**config.mk**
```make
export PLATFORM = ihp-sg13g2
export DESIGN_NAME = multicycle_fsm
export DESIGN_NICKNAME = d
export VERILOG_FILES = /design/src/rtl/multicycle_fsm.sv
export SDC_FILE = /design/constraint.sdc
export NUM_CORES = 1
export LEC_CHECK = 0
export BUFFER_PORTS_ARGS = -buffer_cell sg13g2_buf_2
export CORE_AREA = 22 22 85 88
export DETAILED_ROUTE_END_ITERATION = 6
export DIE_AREA = 0 0 107 110
export PLACE_DENSITY = 0.53
export SLEW_MARGIN = 25
export SYNTH_ARGS = -nofsm -noshare
export SYNTH_HDL_FRONTEND = slang
export SYNTH_SLANG_ARGS = --single-unit
export TNS_END_PERCENT = 20
```
**constraint.sdc**
```tcl
create_clock -name clk -period 1.15 [get_ports clk]
set_clock_uncertainty 0.1 [all_clocks]
set_input_delay 0.115 -clock clk [delete_from_list [all_inputs] [get_ports clk]]
set_output_delay 0.115 -clock clk [all_outputs]
set_load 0.01 [all_outputs]
```
**src/rtl/multicycle_fsm.sv**
```systemverilog
// Multicycle RISC-V style control FSM (Moore).
// Sequences fetch / decode / execute / memory / writeback for a datapath
// with one shared memory port. Optional macro BRANCH_FULL_EN widens the
// branch condition decode to the full set of compare conditions. Without it,
// only beq/bne are decoded.
// Handshake: mem_ready is a completion strobe from the memory. An access
// (fetch, load, store) is held with its controls stable every cycle until
// mem_ready=1 is seen. That cycle completes the access, and the FSM advances
// on the same edge.
module multicycle_fsm (
  input  logic       clk,
  input  logic       reset,
  input  logic [6:0] opcode,
  input  logic [2:0] funct3,
  input  logic       funct7b5,
  input  logic       N,
  input  logic       Z,
  input  logic       C,
  input  logic       V,
  input  logic       mem_ready,
  output logic       pc_wren,
  output logic       ir_wren,
  output logic       dmem_wren,
  output logic       regfile_wren,
  output logic       adr_sel,
  output logic [1:0] alu_asel,
  output logic [1:0] alu_bsel,
  output logic [1:0] result_sel,
  output logic [2:0] ximm_sel,
  output logic [1:0] ALU_op,
  output logic       illegal,
  output logic [3:0] dbg_state_o
);

  localparam logic [6:0] OP_LOAD  = 7'b0000011;
  localparam logic [6:0] OP_STORE = 7'b0100011;
  localparam logic [6:0] OP_R     = 7'b0110011;
  localparam logic [6:0] OP_I     = 7'b0010011;
  localparam logic [6:0] OP_BR    = 7'b1100011;
  localparam logic [6:0] OP_JAL   = 7'b1101111;
  localparam logic [6:0] OP_JALR  = 7'b1100111;
  localparam logic [6:0] OP_LUI   = 7'b0110111;
  localparam logic [6:0] OP_AUIPC = 7'b0010111;

  // Mux select encodings seen by the datapath.
  localparam logic [1:0] ASEL_PC    = 2'b00;
  localparam logic [1:0] ASEL_OLDPC = 2'b01;
  localparam logic [1:0] ASEL_RS1   = 2'b10;
  localparam logic [1:0] ASEL_ZERO  = 2'b11;
  localparam logic [1:0] BSEL_RS2   = 2'b00;
  localparam logic [1:0] BSEL_IMM   = 2'b01;
  localparam logic [1:0] BSEL_FOUR  = 2'b10;
  localparam logic [1:0] RES_ALUOUT = 2'b00;
  localparam logic [1:0] RES_MDR    = 2'b01;
  localparam logic [1:0] RES_LIVE   = 2'b10;
  localparam logic [2:0] IMM_I      = 3'd0;
  localparam logic [2:0] IMM_S      = 3'd1;
  localparam logic [2:0] IMM_B      = 3'd2;
  localparam logic [2:0] IMM_U      = 3'd4;
  localparam logic [1:0] ALU_ADD    = 2'b00;
  localparam logic [1:0] ALU_SUB    = 2'b01;
  localparam logic [1:0] ALU_FUNCT  = 2'b10;

  typedef enum logic [3:0] {
    S_FETCH    = 4'd0,
    S_DECODE   = 4'd1,
    S_MEMADR   = 4'd2,
    S_MEMREAD  = 4'd3,
    S_MEMWB    = 4'd4,
    S_MEMWRITE = 4'd5,
    S_EXECR    = 4'd6,
    S_EXECI    = 4'd7,
    S_ALUWB    = 4'd8,
    S_BRANCH   = 4'd9,
    S_JALR_ADR = 4'd10,
    S_JAL      = 4'd11,
    S_LUI      = 4'd12,
    S_AUIPC    = 4'd13,
    S_TRAP     = 4'd14
  } state_t;

  state_t state_q, state_d;

  // The IR is only stable after FETCH. Only DECODE, MEMADR and BRANCH
  // consume these classes or funct3.
  logic op_mem, op_store;
  logic br_taken;

  // Opcode classes used for dispatch and load/store selection.
  always_comb begin
    op_mem   = (opcode == OP_LOAD) || (opcode == OP_STORE);
    op_store = (opcode == OP_STORE);
  end

`ifdef BRANCH_FULL_EN
  // Branch condition from the compare flags (rs1 - rs2) for all branch types.
  always_comb begin
    br_taken = 1'b0;
    case (funct3)
      3'b000:  br_taken = Z;
      3'b001:  br_taken = !Z;
      3'b100:  br_taken = N ^ V;
      3'b101:  br_taken = !(N ^ V);
      3'b110:  br_taken = !C;
      3'b111:  br_taken = C;
      default: br_taken = 1'b0;
    endcase
  end

  // funct7b5 is routed to the datapath ALU decode, not used here.
  logic unused_inputs;
  assign unused_inputs = funct7b5;
`else
  // Reduced branch decode: only beq/bne. Every other funct3 is not taken.
  always_comb begin
    br_taken = 1'b0;
    if (funct3 == 3'b000) begin
      br_taken = Z;
    end else if (funct3 == 3'b001) begin
      br_taken = !Z;
    end
  end

  // N/C/V only matter for the full branch set. funct7b5 belongs to the
  // datapath.
  logic unused_inputs;
  assign unused_inputs = ^{funct7b5, N, C, V};
`endif

  // State register. Reset wins from any state, including waits and TRAP.
  always_ff @(posedge clk) begin
    if (reset) begin
      state_q <= S_FETCH;
    end else begin
      state_q <= state_d;
    end
  end

  // Next-state logic.
  always_comb begin
    state_d = state_q;
    case (state_q)
      S_FETCH: begin
        if (mem_ready) state_d = S_DECODE;
      end
      S_DECODE: begin
        if (op_mem)                    state_d = S_MEMADR;
        else if (opcode == OP_R)       state_d = S_EXECR;
        else if (opcode == OP_I)       state_d = S_EXECI;
        else if (opcode == OP_BR)      state_d = S_BRANCH;
        else if (opcode == OP_JAL)     state_d = S_JAL;
        else if (opcode == OP_JALR)    state_d = S_JALR_ADR;
        else if (opcode == OP_LUI)     state_d = S_LUI;
        else if (opcode == OP_AUIPC)   state_d = S_AUIPC;
        else                           state_d = S_TRAP;
      end
      S_MEMADR:   state_d = op_store ? S_MEMWRITE : S_MEMREAD;
      S_MEMREAD: begin
        if (mem_ready) state_d = S_MEMWB;
      end
      S_MEMWB:    state_d = S_FETCH;
      S_MEMWRITE: begin
        if (mem_ready) state_d = S_FETCH;
      end
      S_EXECR:    state_d = S_ALUWB;
      S_EXECI:    state_d = S_ALUWB;
      S_ALUWB:    state_d = S_FETCH;
      S_BRANCH:   state_d = S_FETCH;
      S_JALR_ADR: state_d = S_JAL;
      S_JAL:      state_d = S_ALUWB;
      S_LUI:      state_d = S_ALUWB;
      S_AUIPC:    state_d = S_ALUWB;
      S_TRAP:     state_d = S_TRAP;
      default:    state_d = S_FETCH;
    endcase
  end

  // Outputs. Each state lists only what it drives. Everything else is 0.
  // Reset masks every enable and illegal, so no stray writes occur.
  always_comb begin
    pc_wren      = 1'b0;
    ir_wren      = 1'b0;
    dmem_wren    = 1'b0;
    regfile_wren = 1'b0;
    adr_sel      = 1'b0;
    alu_asel     = ASEL_PC;
    alu_bsel     = BSEL_RS2;
    result_sel   = RES_ALUOUT;
    ximm_sel     = IMM_I;
    ALU_op       = ALU_ADD;
    illegal      = 1'b0;
    case (state_q)
      S_FETCH: begin
        // PC+4 computed live. PC and IR both latch when the fetch completes.
        alu_asel   = ASEL_PC;
        alu_bsel   = BSEL_FOUR;
        result_sel = RES_LIVE;
        ir_wren    = mem_ready;
        pc_wren    = mem_ready;
      end
      S_DECODE: begin
        // Speculatively compute oldPC + B-imm for a possible branch.
        alu_asel = ASEL_OLDPC;
        alu_bsel = BSEL_IMM;
        ximm_sel = IMM_B;
      end
      S_MEMADR: begin
        alu_asel = ASEL_RS1;
        alu_bsel = BSEL_IMM;
        ximm_sel = op_store ? IMM_S : IMM_I;
      end
      S_MEMREAD: begin
        adr_sel    = 1'b1;
        result_sel = RES_ALUOUT;
      end
      S_MEMWB: begin
        result_sel   = RES_MDR;
        regfile_wren = 1'b1;
      end
      S_MEMWRITE: begin
        adr_sel    = 1'b1;
        result_sel = RES_ALUOUT;
        dmem_wren  = 1'b1;
      end
      S_EXECR: begin
        alu_asel = ASEL_RS1;
        alu_bsel = BSEL_RS2;
        ALU_op   = ALU_FUNCT;
      end
      S_EXECI: begin
        alu_asel = ASEL_RS1;
        alu_bsel = BSEL_IMM;
        ximm_sel = IMM_I;
        ALU_op   = ALU_FUNCT;
      end
      S_ALUWB: begin
        result_sel   = RES_ALUOUT;
        regfile_wren = 1'b1;
      end
      S_BRANCH: begin
        // Compare rs1 - rs2. The target from DECODE sits in ALU-out.
        alu_asel   = ASEL_RS1;
        alu_bsel   = BSEL_RS2;
        ALU_op     = ALU_SUB;
        result_sel = RES_ALUOUT;
        pc_wren    = br_taken;
      end
      S_JALR_ADR: begin
        alu_asel = ASEL_RS1;
        alu_bsel = BSEL_IMM;
        ximm_sel = IMM_I;
      end
      S_JAL: begin
        // Jump to the target in ALU-out while computing the link oldPC+4.
        alu_asel   = ASEL_OLDPC;
        alu_bsel   = BSEL_FOUR;
        result_sel = RES_ALUOUT;
        pc_wren    = 1'b1;
      end
      S_LUI: begin
        alu_asel = ASEL_ZERO;
        alu_bsel = BSEL_IMM;
        ximm_sel = IMM_U;
      end
      S_AUIPC: begin
        alu_asel = ASEL_OLDPC;
        alu_bsel = BSEL_IMM;
        ximm_sel = IMM_U;
      end
      S_TRAP: begin
        illegal = 1'b1;
      end
      default: begin
        illegal = 1'b0;
      end
    endcase
    if (reset) begin
      pc_wren      = 1'b0;
      ir_wren      = 1'b0;
      dmem_wren    = 1'b0;
      regfile_wren = 1'b0;
      illegal      = 1'b0;
    end
  end

  assign dbg_state_o = state_q;

endmodule

```
==> flow_summary_export.csv, run 1 <==
group,metric,value,unit
power,leakage,0.153,uW
drt,antenna_left,0,
timing,setup_violations,0,
timing,period_share,97.8,%
critical_path,cp.arrival,0.91,ns
critical_path,worst-setup-path-type,"flip-flop to primary output",
logic_synthesis,yosysWarnings,1,
logic_synthesis,synth_top_area_share,17.3,%
critical_path,critical_path_required,0.94,ns
critical_path,path_max_fanout,8,
critical_path,reg2reg_setup_slack,0.07,ns
run,maxCapViolations,0,
timing,slew_viol_final,0,
clock_tree,cts_tree,"built",
floorplan,die_w,107,microns
global_routing,grt_pass1_wl,5.13,mm
clock_tree,cts.sinks,4,
critical_path,cpMostUsedCell,"buf_2",
timing,slew_headroom,91.9,%
global_routing,antenna_found_initial,0,
drt,wl,3.38,mm
timing,fin_ws,0.0248,ns
global_routing,track_usage,3.86,%
floorplan,die_area,11800,sq um
final_layout,areaGrowthSynthToFinish,45.6,%
logic_synthesis,ys_top_cells_by_area,"dfrbpq_1 (17%), a21oi_1 (8.8%), o21ai_1 (7.2%), nand2_1 (6.4%), nor2_1 (5.8%)",
logic_synthesis,synth_ff_type,"dfrbpq_1",
drt,wl_metal2,1.98,mm
drt,drt_iter0_markers,74,
critical_path,start_kind,"flip-flop",
timing,tightest_slew,0.203,ns
final_layout,drive_above_1_share,38.3,%
floorplan,io_pins,39,
drt,firstDrtPassIters,4,
placed_design,place_ws,0.0623,ns
critical_path,worstPathCellList,"buf_2 > nor3_2 > buf_1 > nor2b_1 > buf_2",
placed_design,gp_congestion,0.516,
final_layout,multi_input_area,882,sq um
power,ir_drop,0.0126,V
floorplan,core_area,4040,sq um
floorplan,num_rows,17,
logic_synthesis,yosysTopAreaCell,"dfrbpq_1",
worst_hold_path,hold_path_class,"primary input to flip-flop",
critical_path,reg2reg_to,"dbg_state_o[0]$_SDFFE_PP0P_",
power,power_density,1040,nW/um^2
logic_synthesis,synth_area,1130,sq um
global_routing,grt_pass1_vias,864,
critical_path,r2r-start,"dbg_state_o[3]$_SDFFE_PP0P_",
clock_tree,cts_buffers,3,
timing,rsz0062_at_grt,"true",
floorplan,die_y,110,microns
logic_synthesis,ys_types,27,
logic_synthesis,synthCells,101,
drt,wire_per_inst,22.0,microns
placed_design,numPortBuffers,34,
worst_hold_path,whs_endpoint,"dbg_state_o[1]$_SDFFE_PP0P_",
logic_synthesis,synth-seq-area-share,17.3,%
timing,finalHoldViolations,0,
logic_synthesis,synth-seq-cells,4,
drt,dr_wl_metal3,1.40,mm
power,power,1710,uW
floorplan,initial_utilization,28.0,%
drt,drcViolationCount,0,
worst_hold_path,hold_path_depth,2,
final_layout,largest_register_ff_count,4,
placed_design,hpwl,2.82,mm
critical_path,r2r_cells,5,
logic_synthesis,yosysMostFrequentCell,"a21oi_1",
final_layout,antenna_cells,0,
global_routing,grt_max_degree,9,
floorplan,nWellTaps,0,
drt,wl_metal4,0,microns
logic_synthesis,avgSynthCellArea,11.2,sq um
clock_tree,cts.reportedPaths.clkPinSlew,0.03,ns
clock_tree,clk_latency,0.13,ns
drt,vias,839,
drt,top_layer,"Metal5",
clock_tree,clk_path_buf_depth,2,
clock_tree,htree_levels,1,
worst_hold_path,hp-start,"reset",
critical_path,slowest_delay,0.20,ns
critical_path,cp_slowest_cell,"dfrbpq_2",
timing,max_freq,889,MHz
timing,fanout_violations,0,
final_layout,nets,174,
clock_tree,cts_hold_buf,0,
logic_synthesis,synth_common_cells,"a21oi_1 (11), nand2_1 (10), nor2_1 (9), o21ai_1 (9)",
drt,viasPerCell,5.45,
run_status,status,"complete, no violations",
timing,period_minus_slack,1.13,ns
final_layout,register_area,203,sq um
critical_path,end_kind,"primary output",
global_routing,overflow,0,
clock_tree,clock-root-buffer,"buf_2",
final_layout,fillers,300,
routing by layer:
metal   vias up  track usage (%)
Metal2      378             10.3
Metal3        2             5.64
Metal4        2                0
Metal1      457                -
Metal5        -                0
how the worst max path moves through the flow:
stage | from | endpoint | slack, ns | depth (start not counted)
6_report | dbg_state_o[3]$_SDFFE_PP0P_ | result_sel[1] | 0.02 | 5
3_5_place_dp | dbg_state_o[0]$_SDFFE_PP0P_ | dbg_state_o[0]$_SDFFE_PP0P_ | 0.06 | 5
4_1_cts | dbg_state_o[0]$_SDFFE_PP0P_ | pc_wren | 0.002 | 5
3_3_place_gp | dbg_state_o[1]$_SDFFE_PP0P_ | dbg_state_o[1]$_SDFFE_PP0P_ | 0.08 | 6
2_1_floorplan | dbg_state_o[3]$_SDFFE_PP0P_ | dbg_state_o[0]$_SDFFE_PP0P_ | 0.12 | 5
5_1_grt | dbg_state_o[3]$_SDFFE_PP0P_ | dbg_state_o[0]$_SDFFE_PP0P_ | -0.04 | 5
layout make-up:
type                       instances  area share, %
tie                                4           1.76
clock buffer                       3           1.65
inverter                           2          0.662
sequential                         4           12.3
timing repair buffer              53           30.0
multi-input combinational         88           53.6
stage by stage:
step                instance area [sq um]  setup TNS [ns]  util (%)  cells  hold slack, ns
floorplan                            1150               0         -    104          0.0677
detailed placement                   1520               0      37.6    146           0.209
finish                               1650               0      40.7    154          0.0647
global route                         1650          -0.138      40.7    154          0.0702
CTS                                  1560               0      38.7    149          0.0680
global placement                     1520               0      37.6    146           0.205
what timing repair did:
item                                    4_1_cts  5_1_grt
endpoints found under the hold margin         0        0
resized for setup                             5       12
pin swaps                                     0        8
endpoints found under the setup margin        9       15
setup buffers                                 0        5
cells in the final DEF (no fill, tap or decap), types with 2 or more instances in the layout:
master	n
nand3_1	2
nor2b_1	3
nor2_1	8
nor2_2	3
o21ai_1	9
nand2_1	8
a22oi_1	5
nor2b_2	2
a21oi_1	9
and2_1	4
a21oi_2	2
dfrbpq_2	4
buf_8	2
nor4_1	4
tiehi	4
nand2_2	2
inv_1	2
nor3_1	5
xnor2_1	4
buf_2	41
buf_1	12
or2_1	3
nand2b_1	5
nand3b_1	4
power breakdown:
group / switching, uW / internal, uW / total [uW]
Sequential: 57.8 / 289 / 346
Clock: 31.8 / 50.8 / 82.7
Combinational: 652 / 629 / 1280
worst max-delay path, delay by kind of cell, from the launching register on:
kind	cells	cell delay [ns]
buffers and inverters	3	0.33
DFF	1	0.20
and+or+nand+nor	2	0.26
cell families (layout without fill, tap and decap cells):
kind of cell / after synthesis / after routing / synth area share (%)
other cells: 1 / 4 / 0.642
buf+inv: 8 / 58 / 6.58
compound gates: 26 / 26 / 22.1
xor+xnor: 4 / 4 / 5.14
flops: 4 / 4 / 17.3
simple gates: 57 / 57 / 46.6
mux: 1 / 1 / 1.61
No activity file was read; power rests on OpenSTA's default activity.
==> run 2, diff against run 1 <==
Clock period 1.15 ns to 1.2 ns, I/O delays scaled along.
==> flow_summary_export.csv, run 2 (synthesis gave the netlist of run 1 again) <==
group,metric,value,unit
global_routing,grt_max_degree,9,
drt,viasPerCell,5.69,
global_routing,grt_pass1_vias,855,
clock_tree,clk_path_buf_depth,2,
clock_tree,cts_hold_buf,0,
critical_path,critical_path_required,0.98,ns
timing,slew_viol_final,0,
power,leakage,0.157,uW
timing,rsz0062_at_grt,"false",
critical_path,end_kind,"primary output",
critical_path,cp.arrival,0.92,ns
placed_design,gp_congestion,0.515,
global_routing,antenna_found_initial,0,
power,power_density,996,nW/um^2
timing,slew_headroom,92.7,%
placed_design,hpwl,2.85,mm
timing,finalHoldViolations,0,
clock_tree,clock-root-buffer,"buf_2",
critical_path,path_max_fanout,6,
run_status,status,"complete, no violations",
floorplan,core_area,4040,sq um
timing,setup_violations,0,
floorplan,die_y,110,microns
clock_tree,cts.reportedPaths.clkPinSlew,0.03,ns
clock_tree,cts_buffers,3,
clock_tree,cts.sinks,4,
clock_tree,cts_tree,"built",
timing,max_freq,877,MHz
drt,wire_per_inst,22.8,microns
final_layout,final_common_cell,"buf_2",
timing,timing.setup.tns,0,ns
timing,tightest_slew,0.184,ns
floorplan,io_pins,39,
timing,period_share,95.1,%
final_layout,largest_register_ff_count,4,
timing,fanout_violations,0,
drt,antenna_left,0,
placed_design,numPortBuffers,34,
clock_tree,htree_levels,1,
worst_hold_path,hold_path_class,"primary input to flip-flop",
final_layout,antenna_cells,0,
timing,period_minus_slack,1.14,ns
floorplan,die_area,11800,sq um
drt,drcViolationCount,0,
drt,vias,836,
run,maxCapViolations,0,
critical_path,start_kind,"flip-flop",
power,ir_drop,0.00553,V
floorplan,num_rows,17,
drt,drt_iter0_markers,80,
final_layout,most-common-layout-cells,"buf_2 (42), a21oi_1 (11), nand2_1 (9), o21ai_1 (9), nor2_1 (8)",
floorplan,die_w,107,microns
final_layout,nets,167,
global_routing,overflow,0,
final_layout,areaGrowthSynthToFinish,38.8,%
final_layout,final_util,38.8,%
drt,firstDrtPassIters,4,
drt,wl,3.36,mm
global_routing,track_usage,4.00,%
global_routing,grt_pass1_wl,5.29,mm
clock_tree,clk_latency,0.14,ns
floorplan,nWellTaps,0,
final_layout,drive_above_1_share,38.8,%
critical_path,worst-setup-path-type,"flip-flop to primary output",
floorplan,initial_utilization,28.0,%
## run 2: changes by cell type in the layout (fill, tap and decap cells not counted)
cell      previous run  this run
buf_1               12         3
buf_4                1         4
a21oi_1              9        11
a21oi_2              2         0
buf_8                2         0
buf_2               41        42
dfrbpq_1             0         1
dfrbpq_2             4         3
nand2_1              8         9
nand2_2              2         1
## run 2: critical path, stage by stage (launching register included)
cell and delay, ns:
dfrbpq_2 0.19, buf_4 0.09, buf_4 0.09, nor3_2 0.15, nand2_2 0.08, a21oi_1 0.08
buf_2 0.10
## run 2: through the flow
step | cells | total power (uW) | setup WS, ns | cell area [sq um] | hold WS, ns
after floorplan | 104 | 1000 | 0.174 | 1150 | 0.0727
after global placement | 143 | 1390 | 0.123 | 1490 | 0.208
after global routing | 147 | 1700 | 0.00286 | 1570 | 0.0701
after CTS | 146 | 1520 | 0.00978 | 1530 | 0.0634
after detailed placement | 143 | 1410 | 0.126 | 1490 | 0.207
final | 147 | 1560 | 0.0592 | 1570 | 0.0614
## run 2: final timing paths
path,start,endpoint,slack [ns],depth (start not counted)
worst max-delay path,dbg_state_o[1]$_SDFFE_PP0P_,pc_wren,0.06,6
worst min-delay path,reset,dbg_state_o[3]$_SDFFE_PP0P_,0.06,2
worst max register to register,dbg_state_o[3]$_SDFFE_PP0P_,dbg_state_o[0]$_SDFFE_PP0P_,0.14,6
worst min register to register,dbg_state_o[1]$_SDFFE_PP0P_,dbg_state_o[1]$_SDFFE_PP0P_,0.35,3
## run 2: routing by layer
layer   up-vias  track usage (%)  wire length, microns
Metal1      444                -                     -
Metal2      374             11.4                  1880
Metal3       18             5.25                  1370
Metal4        0                0                   105
Metal5        -                0                     0
## run 2: repair_timing
item / 4_1_cts / 5_1_grt
resized for setup: 3 / 10
endpoints found under the hold margin: 0 / 0
setup buffers: 0 / 1
pin swaps: 0 / 2
setup endpoints to repair: 4 / 9
gates cloned: 0 / 0
## run 2: area by class of cell
class | instances | area (sq um)
Tie cell | 4 | 29.0
Inverter | 2 | 10.9
Timing Repair Buffer | 46 | 434
Clock buffer | 3 | 27.2
Fill cell | 295 | 2470
Sequential cell | 4 | 201
Multi-Input combinational cell | 88 | 867
## run 2: report_power, final
| part | internal [uW] | switching, uW |
|---|---|---|
| combinational | 549 | 599 |
| clock | 48.7 | 33.2 |
| sequential | 274 | 58.0 |
==> run 3, diff against run 2 <==
Settings changed: SETUP_SLACK_MARGIN set to 0.1.
Clock period 1.2 ns to 1.06 ns, I/O delays scaled along.
==> flow_summary_export.csv, run 3 (synthesis gave the netlist of run 1 again) <==
group,metric,value,unit
power,ir_drop,0.00947,V
power,p_int,1280,uW
drt,drcViolationCount,0,
final_layout,largest_register_ff_count,4,
power,p_seq_share,16.2,%
clock_tree,clk_path_buf_depth,2,
clock_tree,cts_tree,"built",
floorplan,initial_utilization,28.0,%
critical_path,reg2reg_to,"dbg_state_o[0]$_SDFFE_PP0P_",
critical_path,r2r-start,"dbg_state_o[3]$_SDFFE_PP0P_",
timing,fin_ws,-0.0538,ns
timing,slew_headroom,92.4,%
drt,vias,907,
run_status,status,"complete, but fails checks",
floorplan,die_area,11800,sq um
drt,antenna_left,0,
clock_tree,htree_levels,1,
power,pwr-share-comb,79.5,%
drt,dr_wl_metal3,1.45,mm
drt,wl_metal2,2.37,mm
final_layout,fillers,265,
placed_design,numPortBuffers,34,
clock_tree,cts.reportedPaths.clkPinSlew,0.03,ns
placed_design,place_area,1560,sq um
timing,setup_violations,10,
final_layout,final_common_cell,"buf_2",
critical_path,end_kind,"primary output",
timing,slew_viol_final,0,
critical_path,cp.arrival,0.91,ns
global_routing,grt_pass1_vias,933,
final_layout,most-common-layout-cells,"buf_2 (44), buf_1 (20), a21oi_1 (10)",
clock_tree,cts_buffers,3,
critical_path,worst-setup-path-type,"flip-flop to primary output",
timing,tightest_slew,0.190,ns
placed_design,dp_cells,152,
power,p_sw,908,uW
floorplan,die_y,110,microns
clock_tree,clock-root-buffer,"buf_2",
timing,period_minus_slack,1.11,ns
drt,viasPerCell,5.37,
drt,wl,3.84,mm
final_layout,areaGrowthSynthToFinish,66.3,%
worst_hold_path,hold_path_depth,2,
critical_path,r2r_cells,6,
final_layout,nets,189,
final_layout,antenna_cells,0,
critical_path,path_max_fanout,4,
floorplan,io_pins,39,
worst_hold_path,whs_endpoint,"dbg_state_o[0]$_SDFFE_PP0P_",
floorplan,die_w,107,microns
global_routing,grt_pass1_wl,5.88,mm
floorplan,num_rows,17,
run_status,violations,"setup timing",
power,power_density,1160,nW/um^2
drt,drt_iter0_markers,38,
timing,period_share,105,%
worst_hold_path,hp-start,"reset",
power,leakage,0.145,uW
drt,wire_per_inst,22.7,microns
final_layout,fin_cells,169,
critical_path,slowest_delay,0.19,ns
power,power.share.switching,41.5,%
floorplan,nWellTaps,0,
critical_path,reg2reg_setup_slack,-0.03,ns
timing,max_freq,898,MHz
placed_design,hpwl,2.91,mm
final_layout,drive_above_1_share,41.4,%
timing,fanout_violations,0,
global_routing,antenna_found_initial,0,
run,maxCapViolations,0,
floorplan,core_area,4040,sq um
power,clock_power_share,4.3,%
timing,finalHoldViolations,0,
timing,rsz0062_at_grt,"true",
global_routing,track_usage,4.45,%
global_routing,overflow,0,
drt,firstDrtPassIters,4,
drt,wl_metal4,24,microns
worst_hold_path,hold_path_class,"primary input to flip-flop",
placed_design,gp_congestion,0.523,
final_layout,fin_area,1880,sq um
critical_path,worstPathCellList,"buf_8 > buf_1 > nand2b_1 > nor3_2 > and3_1 > buf_2",
clock_tree,cts.sinks,4,
clock_tree,cts_hold_buf,0,
clock_tree,clk_latency,0.14,ns
critical_path,start_kind,"flip-flop",
critical_path,cp_slowest_cell,"dfrbpq_2",
critical_path,critical_path_required,0.85,ns
global_routing,grt_max_degree,9,
## run 3: area by class of cell
class                      instances  area [sq um]  share of cell area, %
tie                                4          29.0                   1.54
timing repair buffer              68           695                   37.0
inverter                           2          10.9                  0.579
multi-input combinational         88           916                   48.7
sequential                         4           201                   10.7
clock buffer                       3          27.2                   1.45
## run 3: worst max-delay path by stage
stage | start | to | slack, ns | depth (start not counted)
5_1_grt | dbg_state_o[1]$_SDFFE_PP0P_ | alu_bsel[0] | -0.10 | 5
6_report | dbg_state_o[1]$_SDFFE_PP0P_ | ximm_sel[0] | -0.05 | 6
3_3_place_gp | dbg_state_o[3]$_SDFFE_PP0P_ | alu_asel[1] | 0.04 | 5
3_5_place_dp | dbg_state_o[3]$_SDFFE_PP0P_ | alu_asel[1] | 0.02 | 5
2_1_floorplan | dbg_state_o[3]$_SDFFE_PP0P_ | dbg_state_o[0]$_SDFFE_PP0P_ | 0.05 | 5
4_1_cts | dbg_state_o[1]$_SDFFE_PP0P_ | pc_wren | -0.04 | 6
## run 3: timing repair
item / 4_1_cts / 5_1_grt
setup buffers: 11 / 3
setup endpoints to repair: 21 / 21
gates resized for setup: 20 / 10
hold endpoints to repair: 0 / 0
pin swaps: 9 / 10
## run 3: through the flow
step / TNS, ns / total power [uW] / hold slack [ns] / util [%] / worst slack (ns)
global placement: 0 / 1660 / 0.189 / 38.7 / 0.0379
floorplan: 0 / 1150 / 0.0587 / - / 0.0498
detailed placement: 0 / 1680 / 0.193 / 38.7 / 0.0157
CTS: -0.176 / 2080 / 0.0529 / 44.7 / -0.0385
global route: -1.08 / 2370 / 0.0683 / 46.5 / -0.105
finish: -0.229 / 2190 / 0.0552 / 46.5 / -0.0538
## run 3: layer usage
layer   vias up  track usage (%)  share of wire, %
Metal1      490                -                 -
Metal2      409             12.5                62
Metal3        8             6.05                38
Metal4        0                0              0.63
Metal5        -                0                 0
## run 3: power groups by stage
stage,Sequential (uW),Combinational (uW),Clock [uW]
after global placement,344,1310,0
after global routing,359,1910,102
after CTS,350,1640,96.2
final,356,1740,93.2
after floorplan,362,784,0
after detailed placement,347,1330,0
## run 3: worst max-delay path, delay by kind of cell, from the launching register on
kind,cells,cell delay [ns]
buf+inv,3,0.24
simple gates,3,0.33
flops,1,0.19
